==> src/rtl/regfile16x32_sb.sv <==
// 16-entry register file with one-hot write-back port, two registered read ports
// and a busy-bit scoreboard that stalls reads of registers still owned by multicycle ops.
module regfile16x32_sb #(
    parameter int unsigned DATA_W  = 32,
    parameter bit          R0_ZERO = 1'b1
) (
    input  logic              clk,
    input  logic              reset,
    input  logic              wr_en,
    input  logic [15:0]       wr_sel,
    input  logic [DATA_W-1:0] wr_data,
    input  logic              rd_req,
    input  logic [3:0]        rd_addr_a,
    input  logic [3:0]        rd_addr_b,
    output logic              rd_valid,
    output logic [DATA_W-1:0] rd_data_a,
    output logic [DATA_W-1:0] rd_data_b,
    output logic              stall,
    input  logic              sb_set,
    input  logic [3:0]        sb_addr,
    output logic [15:0]       busy,
    output logic              sel_err
);

    localparam int unsigned NREG = 16;

    logic [DATA_W-1:0] regs_q [NREG];
    logic [NREG-1:0]   busy_q, busy_d;
    logic              sel_err_q, sel_err_d;
    logic              rd_valid_q, rd_valid_d;
    logic [DATA_W-1:0] rd_data_a_q, rd_data_a_d;
    logic [DATA_W-1:0] rd_data_b_q, rd_data_b_d;

    logic              sel_onehot;
    logic              wr_legal;
    logic [NREG-1:0]   wr_hit;
    logic [NREG-1:0]   sb_vec;
    logic              pend_a, pend_b;
    logic              accept;
    logic [DATA_W-1:0] opnd_a, opnd_b;

    // Write legality and per-register write hits (r0 masked when hardwired to zero)
    always_comb begin
        sel_onehot = (wr_sel != 16'd0) && ((wr_sel & (wr_sel - 16'd1)) == 16'd0);
        wr_legal   = wr_en && sel_onehot;
        wr_hit     = wr_legal ? wr_sel : '0;
        sb_vec     = sb_set ? (16'd1 << sb_addr) : 16'd0;
        if (R0_ZERO) begin
            wr_hit[0] = 1'b0;
            sb_vec[0] = 1'b0;
        end
    end

    // A write landing this cycle releases the dependency on its target
    always_comb begin
        pend_a = busy_q[rd_addr_a] && !wr_hit[rd_addr_a];
        pend_b = busy_q[rd_addr_b] && !wr_hit[rd_addr_b];
        stall  = rd_req && (pend_a || pend_b);
        accept = rd_req && !stall;
    end

    // Operand select with same-cycle write bypass
    always_comb begin
        opnd_a = wr_hit[rd_addr_a] ? wr_data : regs_q[rd_addr_a];
        opnd_b = wr_hit[rd_addr_b] ? wr_data : regs_q[rd_addr_b];
        if (R0_ZERO && (rd_addr_a == 4'd0)) begin
            opnd_a = '0;
        end
        if (R0_ZERO && (rd_addr_b == 4'd0)) begin
            opnd_b = '0;
        end
    end

    // Next-state for scoreboard, error flag and read port; a new issue beats a completing write
    always_comb begin
        busy_d      = (busy_q & ~wr_hit) | sb_vec;
        sel_err_d   = sel_err_q || (wr_en && !sel_onehot);
        rd_valid_d  = accept;
        rd_data_a_d = rd_data_a_q;
        rd_data_b_d = rd_data_b_q;
        if (accept) begin
            rd_data_a_d = opnd_a;
            rd_data_b_d = opnd_b;
        end
    end

    always_ff @(posedge clk) begin
        if (reset) begin
            busy_q      <= '0;
            sel_err_q   <= 1'b0;
            rd_valid_q  <= 1'b0;
            rd_data_a_q <= '0;
            rd_data_b_q <= '0;
        end else begin
            busy_q      <= busy_d;
            sel_err_q   <= sel_err_d;
            rd_valid_q  <= rd_valid_d;
            rd_data_a_q <= rd_data_a_d;
            rd_data_b_q <= rd_data_b_d;
        end
    end

    // Register array storage
    always_ff @(posedge clk) begin
        for (int i = 0; i < NREG; i++) begin
            if (reset) begin
                regs_q[i] <= '0;
            end else if (wr_hit[i]) begin
                regs_q[i] <= wr_data;
            end
        end
    end

    assign busy      = busy_q;
    assign sel_err   = sel_err_q;
    assign rd_valid  = rd_valid_q;
    assign rd_data_a = rd_data_a_q;
    assign rd_data_b = rd_data_b_q;

endmodule

==> config.mk <==
export PLATFORM = ihp-sg13g2
export DESIGN_NAME = regfile16x32_sb
export DESIGN_NICKNAME = d
export VERILOG_FILES = /design/src/rtl/regfile16x32_sb.sv
export SDC_FILE = /design/constraint.sdc
export NUM_CORES = 1
export LEC_CHECK = 0
export ABC_AREA = 0
export BUFFER_PORTS_ARGS = -buffer_cell sg13g2_buf_2
export CAP_MARGIN = 20
export CORE_MARGIN = 20
export CORE_UTILIZATION = 35
export DETAILED_ROUTE_END_ITERATION = 6
export PLACE_DENSITY = 0.54
export SLEW_MARGIN = 40
export SYNTH_ARGS = -nofsm -noshare
export SYNTH_HDL_FRONTEND = slang
export SYNTH_SLANG_ARGS = --single-unit
==> constraint.sdc <==
create_clock -name clk -period 3.85 [get_ports clk]
set_input_delay 0.385 -clock clk [delete_from_list [all_inputs] [get_ports clk]]
set_output_delay 0.385 -clock clk [all_outputs]
set_load 0.03 [all_outputs]
After elaboration in Yosys (flattened, before gate mapping):

Memories as Yosys holds them, arrays and structs flattened.
Cells that the tools add are included.

* flip-flop bits (word level): 82
* memory bits (writable): 512
* input bits: 65
* output and inout port bits: 83
* logic and storage cells: 122
* memories: 1

* add/subtract/negate cells: 1
* order comparisons: 2
* shift-type cells: 1
* mux-type cells: 76
* bitwise logic cells: 19
* reduce and logical (&&, ||, !) cells: 17

Memory list
* regs_q: words 16, width 32, read ports 2, clocked after Yosys merged registers in 0, write ports 16, RTL line 27 `logic [DATA_W-1:0] regs_q [NREG];`

Operator list (count)
* 32-bit two-way mux: 19
* 1-bit two-way mux: 51
* 16-bit bitwise AND: 2
* 16-bit two-way mux: 2
* 1-bit binary-select mux with 4-bit select: 4
* 16-bit zero test: 1
* 16-bit NOT: 1
* 16-bit OR: 1
* 16-bit nonzero test: 1
* 1-bit by 4-bit left shift with 16-bit output (first input constant): 1
* 16-bit by 1-bit subtractor with 16-bit output (second input constant): 1
* 1-bit OR: 15
* 4-bit by 5-bit < comparator with 1-bit output (second input constant): 2
* 4-bit zero test: 2
* 1-bit logical AND: 7
* 1-bit zero test: 4
* 1-bit logical OR: 2

Depth between registers and ports, before layout:

Gate-level depths: netlist (run 1).

* word-level depth: 14
* depth in mapped cells: 15
* gate-level depth less buffers: 8

Least setup slack after synthesis (run 1):

Ideal clock, no wire load.

* path kind: input port to output port
* start: in rd_addr_b[0]
* end: out stall
* arrival time: 1845 ps
* required time: 3465 ps
* slack: 1620 ps
* cell stages on the path: 10
* buffers on the path: 4
* path through: buf_1 buf_2 mux4_1 mux2_1 mux2_1 nand4_1 buf_4 buf_1 a22oi_1 nor2_1

* word-level cells in the longest chain between the ends: 6
* elaborated cells between the ends (all ways): 8
* those cells by class: mux: 4; reduce/logical: 4

RTL lines
* start, declared: RTL line 14 `input logic [3:0] rd_addr_b,`
* 1-bit binary-select mux with 4-bit select: RTL line 57 `pend_b = busy_q[rd_addr_b] && !wr_hit[rd_addr_b];`
* 1-bit two-way mux (implied by the code): RTL line 57
* 1-bit zero test: RTL line 57
* 1-bit logical AND *: RTL line 57
* 1-bit logical OR *: RTL line 58 `stall = rd_req && (pend_a || pend_b);`
* 1-bit logical AND *: RTL line 58
* end, declared: RTL line 18 `output logic stall,`

Mark *: on every way between the ends. The rest lies on a longest branch, timed or not. The select of a mux whose other input is x is not followed.

Worst setup path after layout (run 1):

* start: in wr_sel[8]
* end: out stall

* word-level cells in the longest chain between the ends: 12
* elaborated cells between the ends (all ways): 17
* those cells by class: add/sub: 1; mux: 5; bitwise: 1; reduce/logical: 10

RTL lines
* start, declared: RTL line 10 `input logic [15:0] wr_sel,`
* 16-bit by 1-bit subtractor with 16-bit output: RTL line 44 `sel_onehot = (wr_sel != 16'd0) && ((wr_sel & (wr_sel - 16'd1)) == 16'd0);`
* 16-bit bitwise AND: RTL line 44
* 16-bit zero test: RTL line 44
* 1-bit logical AND: RTL line 44
* 1-bit logical AND: RTL line 45 `wr_legal = wr_en && sel_onehot;`
* 16-bit two-way mux *: RTL line 46 `wr_hit = wr_legal ? wr_sel : '0;`
* 1-bit binary-select mux with 4-bit select (on tied branches): RTL line 56, 57
* 1-bit two-way mux (on tied branches): RTL line 56, 57
* 1-bit zero test (on tied branches): RTL line 56, 57
* 1-bit logical AND (on tied branches): RTL line 56, 57
* 1-bit logical OR *: RTL line 58
* 1-bit logical AND *: RTL line 58

Marks and branches as above.

==> results of run 1 <==
[synth_stat cells (all sizes together)]
master  instances
or2             5
inv            67
mux4          269
and2           17
nor2b           7
tiehi           1
nand2b         68
nor3            2
mux2          135
dfrbpq        561
a21o            1
nand2        1046
nand3           2
buf           384
nand3b         16
nor2            5
tielo           1
a21oi         548
and3            1
o21ai          21
nand4           5
a221oi          4
nor4            3
a22oi          69
[state kept, by name, indices dropped and copies added, names as in the netlist]
register,flops
rd_data_b,32
regs_q,480
sel_err,1
rd_valid,1
rd_data_a,32
busy,15
[power groups by stage]
stage | clock (mW) | sequential (mW) | combinational (mW)
floorplan | 0 | 7.97 | 0.652
global placement | 0 | 7.97 | 0.817
detailed placement | 0 | 7.97 | 0.815
CTS | 5.66 | 7.90 | 0.816
global route | 5.89 | 7.90 | 0.877
finish | 5.63 | 7.91 | 0.827
[path summary, 6_finish.rpt]
kind                                 endpoint
worst max-delay path                    stall
worst min register to register        sel_err
worst min-delay path             regs_q[6][9]
worst max register to register  rd_data_a[28]
[layer usage]
metal,part of all wire,global-route usage,vias to the layer above,wire length [um]
Metal5,0.0027,0.0008614,-,428
Metal1,-,-,13090,-
Metal2,0.48,0.2228,12310,76740
Metal4,0.026,0.0007105,15,4159
Metal3,0.49,0.1791,539,78430
[logic make-up (layout without fill, tap and decap cells)]
family,Yosys count,after routing,synth area share
AO/OA/AOI/OAI,643,643,0.1043
other,2,563,0.0002432
flip-flops,561,561,0.4606
multiplexers,404,404,0.2128
buffers and inverters,451,769,0.06984
AND/OR/NAND/NOR,1177,1177,0.1522
[per-stage QoR]
step                hold WS (ns)  area, um^2  std cells
global route              0.1592       69130       4117
floorplan                 0.2824       63740       3798
detailed placement        0.2821       64680       4017
global placement          0.2816       64680       4017
finish                    0.2301       69130       4117
CTS                       0.1430       69130       4116
[critical path: stages]
cell and delay (ns):
buf_2 0.09, nor4_2 0.25, nand4_1 0.19, or2_1 0.14, a221oi_1 0.33, nand4_1 0.28, buf_1 0.35, a22oi_1 0.40
nor2_1 0.11, buf_2 0.13
[final cells by class]
| class | instances | area (um^2) |
|---|---|---|
| multi-input combinational | 2224 | 28010 |
| inverter | 67 | 364.7 |
| clock inverter | 1 | 5.443 |
| sequential | 561 | 27480 |
| antenna | 1 | 5.443 |
| fill | 10250 | 99190 |
| tie | 562 | 4079 |
| timing repair buffer | 603 | 4739 |
| clock buffer | 98 | 4445 |
==> flow_summary.yaml, run 1 <==
layout:
  final_util: 0.4107
  layout_commonest_cell: "nand2_1"
  area_growth_pct: 15.85
  final_cell_mix: "nand2_1 (987), dfrbpq_1 (561), tiehi (561), a21oi_1 (503), buf_1 (427)"
  drive_gt1_frac: 0.09232
  finalNetCount: 4172
die:
  start_util: 0.3545
  die_h_um: 452.9
  die_x_um: 452.9
  num_rows: 108
  nWellTaps: 0
  coreArea_um2: 168300
  die_area_um2: 205100
  ios: 148
sta:
  slew_headroom: 0.5215
  drv_fanout: 1
  rsz0062_at_grt: "no"
  period_needed_ns: 3.050
  final.period_utilization: 0.7922
  skew_ns: 0.009238
  finalHoldViolations: 0
  fmax_mhz: 327.9
  setup-violations-final: 0
  slew_violations: 0
  finalWorstSetupSlack_ns: 0.8002
  final.setup.tns_ns: 0
  max_slew.worst_pin.slew_ns: 1.200
cts:
  cts_tree: "built"
  cts_root_buffer: "buf_16"
  clk_pin_slew_ns: 0.02
  post_cts_resized: 0
  cts_buffers: 88
  cts_setup_buffers: 0
  clk_latency_ns: 0.35
  cts_hold_buf: 0
  cts_buffer_depth: 3
  cts.sinks: 561
  htreeDepth: 4
routing:
  vias: 25950
  drc: 0
  drt-vias-per-instance: 6.304
  routed_wl_mm: 159.8
  drt_iter0_markers: 1407
  drtAntennaViolNets: 0
  drt-wirelength-per-cell_um: 38.80
  first_pass_iters: 5
critical_path:
  critPathArrivalTime_ns: 2.66
  reg2reg_slack_ns: 1.77
  cp-startpoint: "wr_sel[8]"
  crit_required_ns: 3.46
  end_kind: "output pin"
  r2r_cells: 11
  crit_fanout: 7
  setup.worst_path.start_class: "input port"
  critical_path_class: "in -> out"
  r2r-start: "busy[3]"
placement:
  routabilityCongestion: 0.4936
  post-place-ws_ns: 0.6798
  io_buffers: 146
  hpwl_mm: 121.8
outcome:
  status: "finished, violations left"
  violations: "fanout limit"
global_routing:
  grt_pass1_wl_mm: 228.7
  grt_antenna_before_repair: 3
  overflow: 0
  first_global_vias: 26910
  grt_max_degree: 17
  track_usage: 0.1000
synthesis:
  ys_warn_count: 1
  synth_cell_types: 31
  synth_top_area_frac: 0.4606
  synthTopCellsByArea: "dfrbpq_1 (46%), mux4_1 (17%), nand2_1 (12%), a21oi_1 (7.6%), mux2_1 (4.1%)"
  synth_seq_area_share: 0.4606
  syn_area_um2: 59680
  avgSynthCellArea_um2: 18.43
  ys_seq_elements: 561
  syn_inst: 3238
  yosysTopAreaCell: "dfrbpq_1"
worst_hold_path:
  hold_class: "in -> reg"
  hold_depth: 3
  holdCritStartpoint: "wr_data[9]"
power:
  p_seq_frac: 0.550
  p_per_area_nw_per_um2: 207.8
  static-leakage-power_nw: 6504
  p_int_mw: 12.00
  total_power_mw: 14.36
  switching_share: 0.1644
  combPwrFrac: 0.058
  switchingPower_mw: 2.361
  ir_worst_vdd_mv: 11.39
  clockPowerShare: 0.392
run:
  cap_violations: 0
Power figures use the tool's default switching activity.
==> run 2: changes to the inputs <==
- clock period: 3.85 -> 3.07 ns (I/O delays scaled with it)
==> flow_summary.yaml, run 2 (synthesis gave the netlist of run 1 again) <==
outcome:
  status: "finished, violations left"
  violations: "fanout limit"
layout:
  area_growth_pct: 16.30
  drive_gt1_frac: 0.1002
  instances_no_fill: 4132
  final_cell_mix: "nand2_1 (987), dfrbpq_1 (561), tiehi (561), a21oi_1 (503), buf_1 (407)"
  finalNetCount: 4186
  layout_commonest_cell: "nand2_1"
  top_register: "regs_q"
  final_cell_area_um2: 69400
  final_util: 0.4123
  largest_reg_flops: 480
  fillers: 10170
placement:
  routabilityCongestion: 0.4858
  hpwl_mm: 120.1
  io_buffers: 146
  place_area_um2: 64940
  place_inst: 4031
sta:
  final.period_utilization: 0.8758
  setup-violations-final: 0
  rsz0062_at_grt: "no"
  slew_headroom: 0.7487
  fmax_mhz: 371.9
  period_needed_ns: 2.689
  final.setup.tns_ns: 0
  max_slew.worst_pin.slew_ns: 0.6300
  finalHoldViolations: 0
  skew_ns: 0.02507
  slew_violations: 0
  drv_fanout: 1
global_routing:
  grt_max_degree: 17
  grt_pass1_wl_mm: 224.3
  first_global_vias: 26710
  grt_antenna_before_repair: 3
  overflow: 0
  track_usage: 0.09780
power:
  ir_worst_vdd_mv: 7.087
  total_power_mw: 18.01
  p_per_area_nw_per_um2: 259.5
  static-leakage-power_nw: 6509
routing:
  drc: 0
  drtAntennaViolNets: 0
  routed_wl_mm: 157.3
  drt-wirelength-per-cell_um: 38.06
  first_pass_iters: 6
  vias: 25760
  drt-vias-per-instance: 6.234
  drt_iter0_markers: 1365
cts:
  cts_tree: "built"
  cts_root_buffer: "buf_16"
  cts_buffer_depth: 3
  cts_hold_buf: 0
  clk_pin_slew_ns: 0.03
  htreeDepth: 4
  clk_latency_ns: 0.36
  cts_setup_buffers: 0
  cts_buffers: 88
  post_cts_resized: 0
  cts.sinks: 561
critical_path:
  critPathArrivalTime_ns: 2.38
  path_cells: "buf_2, nor4_2, nand4_1, or2_1, a221oi_1, nand4_1, buf_1, a22oi_1, nor2_1, buf_2"
  crit_fanout: 7
  critical_path_class: "in -> out"
  setup.worst_path.start_class: "input port"
  end_kind: "output pin"
  crit_required_ns: 2.76
  critPathSlowestCell: "a22oi_1"
  cpPeakStageDelay_ns: 0.38
die:
  start_util: 0.3545
  die_h_um: 452.9
  coreArea_um2: 168300
  ios: 148
  nWellTaps: 0
  die_x_um: 452.9
  die_area_um2: 205100
  num_rows: 108
run:
  cap_violations: 0
worst_hold_path:
  hold_class: "in -> reg"
[run 2: cell types whose count changed in the layout (fill, tap and decap cells not counted)]
cell and delta:
buf_1 -20, buf_2 +20, buf_4 +11, buf_8 +3
antennanp +1
[run 2: path summary, 6_finish.rpt]
kind	end	startpoint	slack [ns]	depth (start not counted)
worst max-delay path	stall	wr_sel[8]	0.38	10
worst min-delay path	regs_q[3][1]	wr_data[1]	0.17	3
worst max register to register	rd_data_b[2]	busy[1]	1.23	10
worst min register to register	rd_data_a[22]	rd_data_a[22]	0.30	2
[run 2: routing by layer]
layer / share of wire / vias up / GRT usage / wire length [um]
Metal3: 0.49 / 432 / 0.1766 / 77790
Metal1: - / 13110 / - / -
Metal5: 0.0028 / - / 0.001259 / 446
Metal2: 0.48 / 12190 / 0.2155 / 75660
Metal4: 0.021 / 22 / 0.0007308 / 3381
[run 2: cell type report]
| type | count | area (um^2) | share of cell area |
|---|---|---|---|
| clock buffers | 98 | 4445 | 0.06405 |
| flip-flops and latches | 561 | 27480 | 0.3960 |
| repair buffers | 617 | 5006 | 0.07213 |
| multi-input cells | 2224 | 28010 | 0.4036 |
| tie cells | 562 | 4079 | 0.05877 |
| diodes | 2 | 10.89 | 0.0001569 |
| inverters | 67 | 364.7 | 0.005255 |
| clock inverters | 1 | 5.443 | 0.00007843 |
[run 2: metrics by stage]
stage / hold WS [ns] / worst slack (ns)
after CTS: 0.09890 / 0.4550
after detailed placement: 0.2923 / 0.2394
after floorplan: 0.2824 / 0.9964
after global routing: 0.04826 / 0.2550
final: 0.1662 / 0.3811
after global placement: 0.2893 / 0.2381
[run 2: worst max-delay path: cells and delay by family]
kind	cells	cell delay, ns
buffers and inverters	3	0.45
and+or+nand+nor	5	0.94
AOI/OAI and AO/OA	2	0.67
[run 2: power by group]
group,switching (mW),internal (mW)
clock,2.42,4.63
combinational,0.534,0.502
sequential,0.00401,9.91
total,2.96,15.0
